**src/rtl/instruction_loader_pkg.sv**
```systemverilog
`default_nettype none
// ============================================================================
// Module   : instruction_loader_pkg
// Brief    : Shared constants and FSM state encoding for the instruction loader.
// Revision : 1.0 - initial release
// ============================================================================
package instruction_loader_pkg;

    // Instruction word width and default first-word address (fetch reset PC)
    localparam int          c_WORD_W    = 16;
    localparam logic [31:0] c_BASE_ADDR = 32'h20;

    // Loader FSM encoding
    typedef enum logic [2:0] {
        ST_IDLE   = 3'd0,
        ST_HEADER = 3'd1,
        ST_LOAD   = 3'd2,
        ST_CHK    = 3'd3,
        ST_DONE   = 3'd4
    } state_e;

endpackage
`default_nettype wire

```
**src/rtl/loader_checksum.sv**
```systemverilog
`default_nettype none
// ============================================================================
// Module   : loader_checksum
// Brief    : Running modulo-2^WORD_W sum of the loaded instruction words.
//            Only instantiated when INSTRUCTION_LOADER_CHECKSUM_EN is defined.
// Revision : 1.0 - initial release
// ============================================================================
module loader_checksum
    import instruction_loader_pkg::*;
#(
    parameter int WORD_W = c_WORD_W
) (
    input  logic              clk,
    input  logic              rst,
    input  logic              clr,
    input  logic              en,
    input  logic [WORD_W-1:0] data,
    output logic [WORD_W-1:0] sum
);

    logic [WORD_W-1:0] r_sum;

    // Accumulate each accepted instruction word; cleared when a new load starts
    always_ff @(posedge clk or posedge rst) begin
        if (rst) begin
            r_sum <= '0;
        end else if (clr) begin
            r_sum <= '0;
        end else if (en) begin
            r_sum <= r_sum + data;
        end
    end

    assign sum = r_sum;

endmodule
`default_nettype wire

```
**src/rtl/instruction_loader.sv**
```systemverilog
`default_nettype none
// ============================================================================
// Module   : instruction_loader
// Brief    : Streams a header (word count N), N instruction words and an
//            optional checksum word into the instruction-memory write port,
//            writing word k to BASE_ADDR+k one cycle after it is accepted.
//            Optional feature macro: INSTRUCTION_LOADER_CHECKSUM_EN
// Revision : 1.0 - initial release
// ============================================================================
module instruction_loader
    import instruction_loader_pkg::*;
#(
    parameter logic [31:0] BASE_ADDR = c_BASE_ADDR,
    parameter int          WORD_W    = c_WORD_W
) (
    input  logic              clk,
    input  logic              rst,
    input  logic              start,
    input  logic              in_valid,
    input  logic [WORD_W-1:0] in_data,
    output logic              in_ready,
    output logic              write_enable,
    output logic [31:0]       write_addr,
    output logic [WORD_W-1:0] write_data,
    output logic              busy,
    output logic              done,
    output logic              load_error
);

`ifdef INSTRUCTION_LOADER_CHECKSUM_EN
    localparam state_e c_ST_AFTER_LOAD = ST_CHK;
`else
    localparam state_e c_ST_AFTER_LOAD = ST_DONE;
`endif

    state_e            r_state;
    state_e            w_next;
    logic              w_accept;
    logic [15:0]       w_hdr_n;
    logic [15:0]       r_n;
    logic [15:0]       r_k;
    logic              r_we;
    logic [31:0]       r_addr;
    logic [WORD_W-1:0] r_data;

    assign w_accept = in_valid & in_ready;
    assign w_hdr_n  = 16'(in_data);

    // State register
    always_ff @(posedge clk or posedge rst) begin
        if (rst) begin
            r_state <= ST_IDLE;
        end else begin
            r_state <= w_next;
        end
    end

    // Next-state and state-decoded outputs
    always_comb begin
        w_next   = r_state;
        in_ready = 1'b0;
        busy     = 1'b0;
        done     = 1'b0;
        case (r_state)
            ST_IDLE: begin
                if (start) begin
                    w_next = ST_HEADER;
                end
            end
            ST_HEADER: begin
                in_ready = 1'b1;
                busy     = 1'b1;
                if (w_accept) begin
                    w_next = (w_hdr_n == 16'd0) ? c_ST_AFTER_LOAD : ST_LOAD;
                end
            end
            ST_LOAD: begin
                in_ready = 1'b1;
                busy     = 1'b1;
                if (w_accept && (r_k == r_n - 16'd1)) begin
                    w_next = c_ST_AFTER_LOAD;
                end
            end
            ST_CHK: begin
                in_ready = 1'b1;
                busy     = 1'b1;
                if (w_accept) begin
                    w_next = ST_DONE;
                end
            end
            ST_DONE: begin
                done   = 1'b1;
                w_next = ST_IDLE;
            end
            default: begin
                w_next = ST_IDLE;
            end
        endcase
    end

    // Word counter and registered memory write port; address holds after the last write
    always_ff @(posedge clk or posedge rst) begin
        if (rst) begin
            r_n    <= 16'd0;
            r_k    <= 16'd0;
            r_we   <= 1'b0;
            r_addr <= BASE_ADDR;
            r_data <= '0;
        end else begin
            r_we <= 1'b0;
            if ((r_state == ST_HEADER) && w_accept) begin
                r_n <= w_hdr_n;
                r_k <= 16'd0;
            end
            if ((r_state == ST_LOAD) && w_accept) begin
                r_we   <= 1'b1;
                r_addr <= BASE_ADDR + {16'd0, r_k};
                r_data <= in_data;
                r_k    <= r_k + 16'd1;
            end
        end
    end

    assign write_enable = r_we;
    assign write_addr   = r_addr;
    assign write_data   = r_data;

`ifdef INSTRUCTION_LOADER_CHECKSUM_EN
    logic              w_start_acc;
    logic              w_load_acc;
    logic [WORD_W-1:0] w_sum;
    logic              r_err;

    assign w_start_acc = (r_state == ST_IDLE) && start;
    assign w_load_acc  = (r_state == ST_LOAD) && w_accept;

    loader_checksum #(
        .WORD_W (WORD_W)
    ) u_checksum (
        .clk  (clk),
        .rst  (rst),
        .clr  (w_start_acc),
        .en   (w_load_acc),
        .data (in_data),
        .sum  (w_sum)
    );

    // Checksum verdict, latched on the CHK word and held until the next start
    always_ff @(posedge clk or posedge rst) begin
        if (rst) begin
            r_err <= 1'b0;
        end else if (w_start_acc) begin
            r_err <= 1'b0;
        end else if ((r_state == ST_CHK) && w_accept) begin
            r_err <= (in_data != w_sum);
        end
    end

    assign load_error = r_err;
`else
    assign load_error = 1'b0;
`endif

endmodule
`default_nettype wire

```
**config.mk**
```make
export PLATFORM = ihp-sg13g2
export DESIGN_NAME = instruction_loader
export DESIGN_NICKNAME = d
export VERILOG_FILES = /design/src/rtl/instruction_loader_pkg.sv /design/src/rtl/loader_checksum.sv /design/src/rtl/instruction_loader.sv
export SDC_FILE = /design/constraint.sdc
export NUM_CORES = 1
export LEC_CHECK = 0
export BUFFER_PORTS_ARGS = -buffer_cell sg13g2_buf_2
export CAP_MARGIN = 25
export CORE_MARGIN = 20
export CORE_UTILIZATION = 52
export CTS_BUF_LIST = sg13g2_buf_2
export DETAILED_ROUTE_END_ITERATION = 12
export GPL_ROUTABILITY_DRIVEN = 0
export PLACE_DENSITY = 0.8
export SYNTH_ARGS = -nofsm -noshare
export SYNTH_HDL_FRONTEND = slang
export SYNTH_HIERARCHICAL = 1
export SYNTH_SLANG_ARGS = --single-unit
```
**constraint.sdc**
```tcl
create_clock -name clk -period 1.5 [get_ports clk]
set_input_delay 0.075 -clock clk [delete_from_list [all_inputs] [get_ports clk]]
set_output_delay 0.075 -clock clk [all_outputs]
set_load 0.01 [all_outputs]
```
# [Word level (Yosys, flattened, before mapping)]
# Index checks and enable logic that the tools add are counted.
# Widths: inputs -> output; s select.
[totals] reg_bits=84 latch_bits=0 mem_bits_rw=0 romBits=0 output_inout_bits=53 memories=0
[op_classes] add_sub_neg=3 multipliers=0 n_div=0 order_cmp=0 n_eq_ne=9 shift=0 muxes=11 n_bitwise=1 n_reduce_logical=8
[ops] cell="$mux 16" count=2
[ops] cell="$add 6x16->17 const A" count=1
[ops] cell="$add 16x1->16 const B" count=1
[ops] cell="$eq 16x16->1" count=1
[ops] cell="$logic_not 16->1" count=1
[ops] cell="$sub 16x1->16 const B" count=1
[ops] cell="$mux 3" count=5
[ops] cell="$pmux 3 s4" count=1
[ops] cell="$ne 2x2->1 const B" count=4
[ops] cell="$eq 3x2->1 const B" count=2
[ops] cell="$reduce_and 4->1" count=1
[ops] cell="$eq 3x1->1 const B" count=1
[ops] cell="$eq 3x3->1 const B" count=1
[ops] cell="$logic_and 1x1->1" count=3
[ops] cell="$logic_not 3->1" count=1
[ops] cell="$mux 1" count=3
[ops] cell="$reduce_or 3->1" count=1
[ops] cell="$reduce_bool 2->1" count=1
[ops] cell="$and 1x1->1" count=1

# [Logic depth before layout (Yosys ltp)]
# Gate-level depths: netlist of the first run.
[logic_depth] word_depth=7 mapped_depth=10 depth_no_buf=7

# [Worst setup path after synthesis of the first run]
# Ideal clock, no wire load.
[synth_timing] path_type="register to register" from="register r_n[4]" to="register r_state[1]" setup_time_ps=119 t_arrival_ps=1135 slack_ps=246 path_stages_with_launch=7 path_buffers=0 period_less_slack_ps=1254 path_cell_list="dfrbpq_1 -> nor4_2 -> nand4_1 -> or4_1 -> nand4_1 -> nand4_1 -> a21o_1"
[synth_via] elab_chain_cells=5
[synth_rtl] item="start: declaration" line_no="instruction_loader.sv:40" source="logic [15:0] r_n;"
[synth_rtl] item="start signal: assignment" line_no="instruction_loader.sv:112" source="r_n <= w_hdr_n;"
[synth_rtl] item="$sub 16x1->16" line_no="instruction_loader.sv:80" source="if (w_accept && (r_k == r_n - 16'd1)) begin"
[synth_rtl] item="$eq 16x16->1" line_no="instruction_loader.sv:80"
[synth_rtl] item="$logic_and 1x1->1" line_no="instruction_loader.sv:80"
[synth_rtl] item="$ne 2x2->1 (no source line)"
[synth_rtl] item="$reduce_and 4->1 (no source line)"
[synth_rtl] item="end signal: assignment" line_no="instruction_loader.sv:54" source="r_state <= w_next;"
[synth_rtl] item="end: declaration" line_no="instruction_loader.sv:36" source="state_e r_state;"
# Every way passes these cells.
# A chain may end at the register's enable or synchronous reset.

# [Worst setup path in the final report of the first run]
# Ends and elaborated chain as after synthesis.

==> results of run 1 <==
worst max-delay path by stage:
stage / start / end / slack (ns) / cells after the start
6_report: r_n[4] / r_state[1] / 0.05 / 7
2_1_floorplan: rst / r_k[0] / 0.01 / 1
4_1_cts: r_n[1] / r_state[1] / 0.03 / 6
5_1_grt: r_n[4] / r_state[1] / 0.02 / 7
3_5_place_dp: r_n[0] / r_state[1] / 0.06 / 6
3_3_place_gp: r_n[1] / r_state[1] / 0.14 / 6
logic make-up (layout without fill, tap and decap cells):
family,Yosys count,after routing,synth area share [%]
buffers and inverters,44,142,4.682
multiplexers,42,42,11.57
AND/OR/NAND/NOR,123,123,17.60
other,1,16,0.1102
flip-flops,69,69,51.31
AO/OA/AOI/OAI,60,60,9.004
XOR/XNOR,26,26,5.729
registers in the layout, indices dropped and copies added (netlist names):
register and flops:
r_n 16, r_k 16, write_addr 17, write_enable 1, write_data 16, r_state 3
power by group through the flow:
stage / logic, mW / clock network [mW] / registers, mW
final: 1.68 / 0.657 / 3.59
after detailed placement: 1.63 / 0 / 3.61
after global placement: 1.58 / 0 / 3.58
after CTS: 1.66 / 0.671 / 3.57
after global routing: 1.83 / 0.744 / 3.64
after floorplan: 1.09 / 0 / 3.58
stage by stage:
step	utilization [%]	hold slack (ns)	setup slack, ns	area [sq um]	power [mW]
3_3_place_gp	58.38	0.2621	0.1437	7189	5.157
2_1_floorplan	-	0.1706	0.01278	6697	4.670
4_1_cts	62.25	0.03075	0.03460	7664	5.897
3_5_place_dp	58.38	0.2711	0.06205	7189	5.236
5_1_grt	62.44	0.02472	0.01903	7688	6.217
6_report	62.44	0.05253	0.05402	7688	5.928
synth_stat cells:
cell type  number  area share [%]
nor4_1          7             1.2
a22oi_1         3            0.49
nand2b_1       14             1.9
nor2b_1         8             1.1
inv_1          11            0.91
a21o_1          6             1.2
o21ai_1        39             5.4
nand2_1        29             3.2
xor2_1         10             2.2
dfrbpq_1       69              51
and2_1          9             1.2
a21oi_1         8             1.1
nor3_1          9             1.2
a221oi_1        4            0.88
and3_1          2            0.39
mux2_1         42              12
tielo           1            0.11
nand3b_1        5            0.96
nor2_1         15             1.7
nor4_2          3            0.99
buf_1          28             3.1
xnor2_1        16             3.5
nand3_1         6            0.83
nand4_1         8             1.3
or4_1           3            0.66
or2_1           2            0.28
and4_1          3            0.66
buf_2           5            0.69
layer usage:
layer   global-route usage, %  part of all wire, %  wire [microns]
Metal5                      0                    0               0
Metal4                0.07828                  4.2             517
Metal3                  11.62                   45            5549
Metal2                  18.14                   51            6233
layout by cell type (no fill, tap or decap), drive strengths merged:
cell type / n
buf: 104
dfrbpq: 69
mux2: 42
o21ai: 39
nand2: 29
inv: 22
xnor2: 16
tielo: 16
dlygate4sd3: 16
nor2: 15
nand2b: 14
xor2: 10
nor4: 10
and2: 9
nor3: 9
nand4: 8
nor2b: 8
a21oi: 8
nand3: 6
a21o: 6
nand3b: 5
a221oi: 4
and4: 3
or4: 3
a22oi: 3
and3: 2
or2: 2
critical path, stage by stage (launching register included):
cell	delay, ns
dfrbpq_1	0.24
nor4_2	0.28
nand4_1	0.18
buf_1	0.13
or4_1	0.20
nand4_1	0.06
nand4_1	0.10
a21o_1	0.13
cell type report:
type	instances	area share, %
repair buffers	103	13.24
flip-flops and latches	69	44.06
clock buffers	17	2.006
clock inverters	11	0.7789
tie cells	16	1.511
inverters	11	0.7789
multi-input cells	251	37.62
repair_timing:
action,CTS,global route
hold endpoints to repair,32,0
setup endpoints to repair,0,2
resized for setup,0,4
hold buffers,16,0
setup buffers,0,2
==> results.ini, run 1 <==
[setup_path]
reg2reg_from = r_n[4]
rrSetupSlack_ns = 0.05
timing.rr.end = r_state[1]
startpoint_type = flip-flop
critPathMaxFanout = 6
critical_path_required_ns = 1.70
end_kind = flip-flop
r2r_cells = 7
arrival_ns = 1.65
path_class = flip-flop to flip-flop

[synth]
ys_warn_count = 3
ys_ff_latch = 69
synth_cells = 365
synth_area_per_cell_sq_um = 18.05
ys_seq_area_share_pct = 51.31
ys_types = 28
synth_area_sq_mm = 0.006588

[die]
placementRows = 29
core-area_sq_mm = 0.01231
die_h_microns = 152.6
pin_count = 73
start_util_pct = 53.51
die_w_microns = 152.6
dieArea_sq_mm = 0.02327
taps = 0

[power_and_ir_drop]
pwr-share-seq_pct = 60.5
comb_power_share_pct = 28.4
p_leak_nw = 334.1
intPower_mw = 4.359
max-vdd-ir-drop_mv = 8.963
p_sw_mw = 1.568
p_clk_share_pct = 11.1
p_per_area_mw_per_mm2 = 771.1
sw_frac_of_total_pct = 26.45

[min_path]
hp-class = input pin to flip-flop
hold-path-cell-count = 4
hold-path-endpoint = r_state[1]
hp-start = in_valid

[clocking]
clockRootBuffer = buf_2
cts_sinks = 69
clock_path_buffers = 2
clock_latency_ns = 0.32
cts_buffers = 17
cts_tree = done
cts-htree-levels = 4
path_clk_slew_ns = 0.06

[finish]
antenna-diode-count = 0
drive_gt1_share_pct = 17.78
instances_no_fill = 478
area_growth_syn_to_layout_pct = 16.69
nFillCells = 616
final_nets = 489
register_area_sq_mm = 0.003387
multi_input_area_sq_mm = 0.002892

[timing]
slew_headroom_pct = 86.91
timing.final.crit_share_pct = 96.40
drv_slew = 0
fmax_mhz = 691.6
tns_ns = 0
timing_hold_violations_final = 0
min_period_ns = 1.446
drv_fanout = 1
rsz0062_at_grt = no
tightest_slew_ns = 0.3282
setup_viol = 0
finClkSkew_ns = 0.01401

[outcome]
outcome = complete, but fails checks
violations = fanout limit

[route]
drt_wl_total_mm = 12.30
wl_per_cell_microns = 25.73
drt-pass1-iter-count = 5
via_per_inst = 6.067
ant_nets = 0
drc = 0
first_iter_violations = 170
vias = 2900

[global_route]
grt_pass1_wl_mm = 19.35
grt_pass1_vias = 2999
overflow = 0
antenna_found_initial = 0
grt_max_degree = 17
grt_usage_pct = 7.262

[placed_design]
portBuffers = 56
placed_cells = 432
hpwlAfterDp_mm = 9.323

[flow_run]
cap_violations = 0

Note: power is estimated with default switching activity, not from simulation.
==> run 2: changes to the inputs <==
--- a/config.mk
+++ b/config.mk
@@ -7,7 +7,6 @@
 export LEC_CHECK = 0
 export BUFFER_PORTS_ARGS = -buffer_cell sg13g2_buf_2
 export CAP_MARGIN = 25
-export CORE_MARGIN = 20
 export CORE_UTILIZATION = 52
 export CTS_BUF_LIST = sg13g2_buf_2
 export DETAILED_ROUTE_END_ITERATION = 12
==> results.ini, run 2 (synthesized netlist as in run 1, its figures left out) <==
[timing]
setup_viol = 0  ; unchanged
drv_fanout = 1  ; unchanged
min_period_ns = 1.447  ; +0.0008336 ns
drv_slew = 0  ; unchanged
timing_hold_violations_final = 0  ; unchanged
timing.final.crit_share_pct = 96.45  ; about the same
tightest_slew_ns = 0.3219  ; -0.006355 ns
slew_headroom_pct = 87.16  ; +0.25 points
finClkSkew_ns = 0.009260  ; -0.004748 ns
hold_slack_ns = 0.05447  ; +0.001946 ns
fmax_mhz = 691.2  ; about the same

[setup_path]
critical_path_required_ns = 1.71  ; about the same
cpMostUsedCell = nand4_1
arrival_ns = 1.66  ; about the same
r2r_cells = 7  ; unchanged
rrSetupSlack_ns = 0.05  ; about the same
cp_slowest_cell = nor4_2
reg2reg_from = r_n[4]
critPathMaxStageDelay_ns = 0.28  ; about the same
critPathMaxFanout = 6  ; unchanged
startpoint_type = flip-flop
cp_cell_sequence = nor4_2 > nand4_1 > buf_2 > or4_1 > nand4_1 > nand4_1 > a21o_1
end_kind = flip-flop
crit_path_start = r_n[4]
path_class = flip-flop to flip-flop
timing.rr.end = r_state[1]

[die]
core-area_sq_mm = 0.01226  ; -0.43%
dieArea_sq_mm = 0.02177  ; -6.4%
die_w_microns = 147.6  ; -3.3%
start_util_pct = 53.74  ; +0.23 points
placementRows = 29  ; unchanged
die_h_microns = 147.6  ; -3.3%
taps = 0  ; unchanged
pin_count = 73  ; unchanged

[power_and_ir_drop]
p_per_area_mw_per_mm2 = 764.5  ; -0.86%
max-vdd-ir-drop_mv = 6.844  ; -24%
p_leak_nw = 331.6  ; -0.74%

[route]
drt_wl_total_mm = 11.90  ; -3.3%
first_iter_violations = 159  ; -6.5%
via_per_inst = 6.037  ; -0.49%
drc = 0  ; unchanged
drt-pass1-iter-count = 4  ; -1
vias = 2910  ; +0.34%
ant_nets = 0  ; unchanged
wl_per_cell_microns = 24.69  ; -4.1%

[finish]
utilization_pct = 62.73  ; +0.30 points
layout_commonest_cell = buf_2
instances_no_fill = 482  ; +0.84%
multi_input_area_sq_mm = 0.002892  ; unchanged
final_cell_mix = 76 x buf_2, 69 x dfrbpq_1, 42 x mux2_1
final_nets = 493  ; +0.82%
largest_register_ff_count = 17  ; unchanged
antenna-diode-count = 0  ; unchanged
register_area_sq_mm = 0.003380  ; -0.21%
area_growth_syn_to_layout_pct = 16.74  ; about the same
drive_gt1_share_pct = 16.39  ; -1.4 points
nFillCells = 598  ; -2.9%

[global_route]
antenna_found_initial = 0  ; unchanged
grt_pass1_vias = 2976  ; -0.77%
grt_usage_pct = 7.628  ; +0.37 points
grt_max_degree = 17  ; unchanged
grt_pass1_wl_mm = 18.85  ; -2.6%
overflow = 0  ; unchanged

[clocking]
cts_tree = done
path_clk_slew_ns = 0.06  ; about the same
clock_latency_ns = 0.33  ; about the same
cts_buffers = 17  ; unchanged
clock_path_buffers = 2  ; unchanged
clockRootBuffer = buf_2
cts-htree-levels = 4  ; unchanged
cts-resized-gates = 0  ; unchanged
cts_sinks = 69  ; unchanged

[placed_design]
portBuffers = 56  ; unchanged
hpwlAfterDp_mm = 9.158  ; -1.8%
placed_cells = 436  ; +0.93%

[flow_run]
cap_violations = 0  ; unchanged

[min_path]
hold-path-endpoint = r_state[1]
hold-path-cell-count = 4  ; unchanged
hp-class = input pin to flip-flop
hp-start = in_valid

[outcome]
outcome = complete, but fails checks
violations = fanout limit

==> run 2: cell types whose count changed in the layout (fill, tap and decap cells not counted) <==
| cell | before | now |
|---|---|---|
| dfrbpq_1 | 65 | 69 |
| buf_8 | 1 | 0 |
| buf_2 | 77 | 76 |
| buf_1 | 26 | 32 |
| dfrbpq_2 | 4 | 0 |
==> run 2: metal layers <==
layer | up-vias | routed length, microns | track usage [%]
Metal1 | 1526 | - | -
Metal2 | 1317 | 6209 | 19.36
Metal3 | 67 | 5318 | 12.01
Metal4 | 0 | 374 | 0
Metal5 | - | 0 | 0
==> run 2: final cells by class <==
class / count / share of cell area [%]
clock buffer: 17 / 2.005
clock inverter: 11 / 0.7785
inverter: 11 / 0.7785
multi-input combinational: 251 / 37.60
sequential: 69 / 43.95
tie: 16 / 1.510
timing repair buffer: 107 / 13.38
==> run 2: worst max path at each step <==
stage / end / cells past startpoint / slack, ns
after floorplan: r_k[0] / 1 / 0.01
after global placement: r_state[1] / 6 / 0.14
after detailed placement: r_state[1] / 6 / 0.08
after CTS: r_state[1] / 6 / 0.07
after global routing: r_state[1] / 7 / -0.02
final: r_state[1] / 7 / 0.05
==> run 2: what timing repair did <==
| action | CTS | global route |
|---|---|---|
| hold buffers | 16 | 0 |
| endpoints found under the setup margin | 0 | 2 |
| setup buffers | 0 | 2 |
| hold endpoints to repair | 32 | 0 |
==> run 2: worst max-delay path: cells and delay by family (launching register included) <==
family                 cells  cell delay (ns)
AOI/OAI and AO/OA          1             0.14
buffers and inverters      1             0.13
DFF                        1             0.24
and+or+nand+nor            5             0.82
==> run 2: where the power goes <==
group	total, mW	switching (mW)	internal (mW)
clock network	0.649	0.407	0.242
registers	3.56	0.323	3.23
logic	1.67	0.798	0.877
total	5.88	1.53	4.35
==> run 2: per-stage QoR <==
stage	setup TNS [ns]	cell area [sq um]	setup WS [ns]	total power, mW
after floorplan	0	6697	0.01278	4.670
after global placement	0	7198	0.1391	5.159
after detailed placement	0	7198	0.07680	5.238
after CTS	0	7673	0.06704	5.891
after global routing	-0.02136	7691	-0.02136	6.183
final	0	7691	0.05318	5.880
==> run 3: changes to the inputs <==
--- a/config.mk
+++ b/config.mk
@@ -7,11 +7,14 @@
 export LEC_CHECK = 0
 export BUFFER_PORTS_ARGS = -buffer_cell sg13g2_buf_2
 export CAP_MARGIN = 25
-export CORE_UTILIZATION = 52
+export CELL_PAD_IN_SITES_DETAIL_PLACEMENT = 0
+export CELL_PAD_IN_SITES_GLOBAL_PLACEMENT = 1
+export CORE_UTILIZATION = 42
 export CTS_BUF_LIST = sg13g2_buf_2
 export DETAILED_ROUTE_END_ITERATION = 12
 export GPL_ROUTABILITY_DRIVEN = 0
-export PLACE_DENSITY = 0.8
+export PLACE_DENSITY_LB_ADDON = 0.1
+export SETUP_SLACK_MARGIN = 0.2
 export SYNTH_ARGS = -nofsm -noshare
 export SYNTH_HDL_FRONTEND = slang
 export SYNTH_HIERARCHICAL = 1
==> results.ini, run 3 (synthesized netlist as in run 1, its figures left out) <==
[die]
taps = 0  ; unchanged
dieArea_sq_mm = 0.02568  ; +18%
die_w_microns = 160.2  ; +8.6%
start_util_pct = 43.64  ; -10 points
die_h_microns = 160.2  ; +8.6%
placementRows = 32  ; +10%
pin_count = 73  ; unchanged
core-area_sq_mm = 0.01510  ; +23%

[placed_design]
place_area_sq_mm = 0.007252  ; +0.76%
dp_worst_setup_slack_ns = 0.03509  ; -0.04171 ns
hpwlAfterDp_mm = 9.294  ; +1.5%
portBuffers = 56  ; unchanged

[finish]
area_growth_syn_to_layout_pct = 21.84
antenna-diode-count = 0  ; unchanged
drive_gt1_share_pct = 21.79  ; +5.4 points
final_cell_mix = 82 x buf_2, 55 x buf_1, 54 x dfrbpq_1
largest_register_ff_count = 17  ; unchanged
final_nets = 525  ; +6.5%
nFillCells = 861  ; +44%
fin_area_sq_mm = 0.008027  ; +4.4%
layout_commonest_cell = buf_2

[route]
via_per_inst = 5.743  ; -4.9%
wl_metal4_microns = 176  ; -53%
drc = 0  ; unchanged
vias = 2952  ; +1.4%
wl_per_cell_microns = 24.09  ; -2.5%
drt_wl_total_mm = 12.38  ; +4.0%
metal2_length_mm = 6.406  ; +3.2%
first_iter_violations = 158  ; -0.63%
drt-pass1-iter-count = 4  ; unchanged
dr_wl_metal3_mm = 5.798  ; +9.0%
ant_nets = 0  ; unchanged

[setup_path]
path_class = flip-flop to flip-flop
startpoint_type = flip-flop
arrival_ns = 1.54  ; -0.12 ns
end_kind = flip-flop
critPathMaxFanout = 4  ; -2
critical_path_required_ns = 1.73  ; +0.02 ns

[flow_run]
cap_violations = 0  ; unchanged

[global_route]
overflow = 0  ; unchanged
antenna_found_initial = 0  ; unchanged
grt_pass1_vias = 3032  ; +1.9%
grt_pass1_wl_mm = 19.59  ; +3.9%
grt_usage_pct = 6.651  ; -0.98 points
grt_max_degree = 17  ; unchanged

[timing]
drv_slew = 0  ; unchanged
timing.final.crit_share_pct = 87.66  ; -8.8 points
fmax_mhz = 760.6  ; +10%
fin_ws_ns = 0.1852  ; +0.1320 ns
slew_headroom_pct = 87.32  ; +0.15 points
tightest_slew_ns = 0.3180  ; -0.003862 ns
min_period_ns = 1.315  ; -0.1320 ns
finClkSkew_ns = 0.006289  ; -0.002972 ns
setup_viol = 0  ; unchanged
rsz0062_at_grt = yes
drv_fanout = 1  ; unchanged
timing_hold_violations_final = 0  ; unchanged
tns_ns = 0  ; unchanged

[power_and_ir_drop]
p_sw_mw = 1.587  ; +3.8%
max-vdd-ir-drop_mv = 25.31  ; +270%
p_leak_nw = 479.8  ; +45%
sw_frac_of_total_pct = 26.17  ; +0.17 points
p_per_area_mw_per_mm2 = 755.6  ; -1.2%
comb_power_share_pct = 30.7  ; +2.2 points
intPower_mw = 4.477  ; +2.9%
finalPower_mw = 6.065  ; +3.1%
p_clk_share_pct = 10.9  ; about the same
pwr-share-seq_pct = 58.5  ; -2.0 points

[clocking]
cts_tree = done
cts-htree-levels = 4  ; unchanged
clockRootBuffer = buf_2
clock_latency_ns = 0.33  ; about the same
clock_path_buffers = 2  ; unchanged
cts_buffers = 17  ; unchanged
cts_sinks = 69  ; unchanged
path_clk_slew_ns = 0.06  ; about the same

[outcome]
outcome = complete, but fails checks
violations = fanout limit

[min_path]
hp-class = input pin to flip-flop

==> run 3: layout make-up <==
type	instances	area (sq um)	area share, %
multi-input combinational	251	2930	36.51
timing repair buffer	139	1295	16.14
tie	16	116.1	1.447
inverter	11	63.50	0.7911
clock inverter	11	59.88	0.7459
sequential	69	3407	42.45
clock buffer	17	154.2	1.921
==> run 3: power groups by stage <==
stage,sequential [mW],clock (mW),combinational (mW)
finish,3.55,0.659,1.86
global route,3.60,0.759,2.05
CTS,3.55,0.683,1.75
detailed placement,3.59,0,1.67
global placement,3.57,0,1.65
floorplan,3.58,0,1.09
==> run 3: per-stage QoR <==
stage	std cells	util, %	hold slack [ns]
floorplan	380	-	0.1706
global placement	442	48.04	0.2665
detailed placement	442	48.04	0.2727
CTS	494	51.84	0.01311
global route	514	53.17	0.002732
finish	514	53.17	0.02855
==> run 3: routing by layer <==
metal   global-route usage [%]  up-vias  part of all wire, %
Metal2                   16.23     1327                   52
Metal4                 0.01764        0                  1.4
Metal5                       0        -                    0
Metal1                       -     1585                    -
Metal3                   10.96       40                   47
==> run 3: critical path, cell delays in order, from the launching register on <==
cell,delay (ns)
dfrbpq_2,0.21
buf_1,0.08
or4_1,0.22
nor3_1,0.11
mux2_1,0.21
a221oi_1,0.11
nand4_1,0.14
a21o_1,0.13
==> run 3: worst paths after layout <==
path / startpoint / end / slack, ns / cells past startpoint
setup / recovery: r_n[0] / r_state[1] / 0.19 / 7
hold reg to reg: write_addr[6] / write_addr[6] / 0.29 / 2
hold / removal: in_valid / r_state[1] / 0.03 / 4
setup reg to reg: r_n[0] / r_state[1] / 0.19 / 7
min in group asynchronous: rst / r_state[0] / 0.33 / 3
max in group asynchronous: rst / write_addr[15] / 0.63 / 5
==> run 3: what timing repair did <==
action / 4_1_cts / 5_1_grt
endpoints found under the hold margin: 33 / 0
cloned: 0 / 0
setup buffers: 7 / 20
pin swaps: 3 / 14
resized for setup: 10 / 19
hold buffers: 17 / 0
endpoints found under the setup margin: 10 / 22
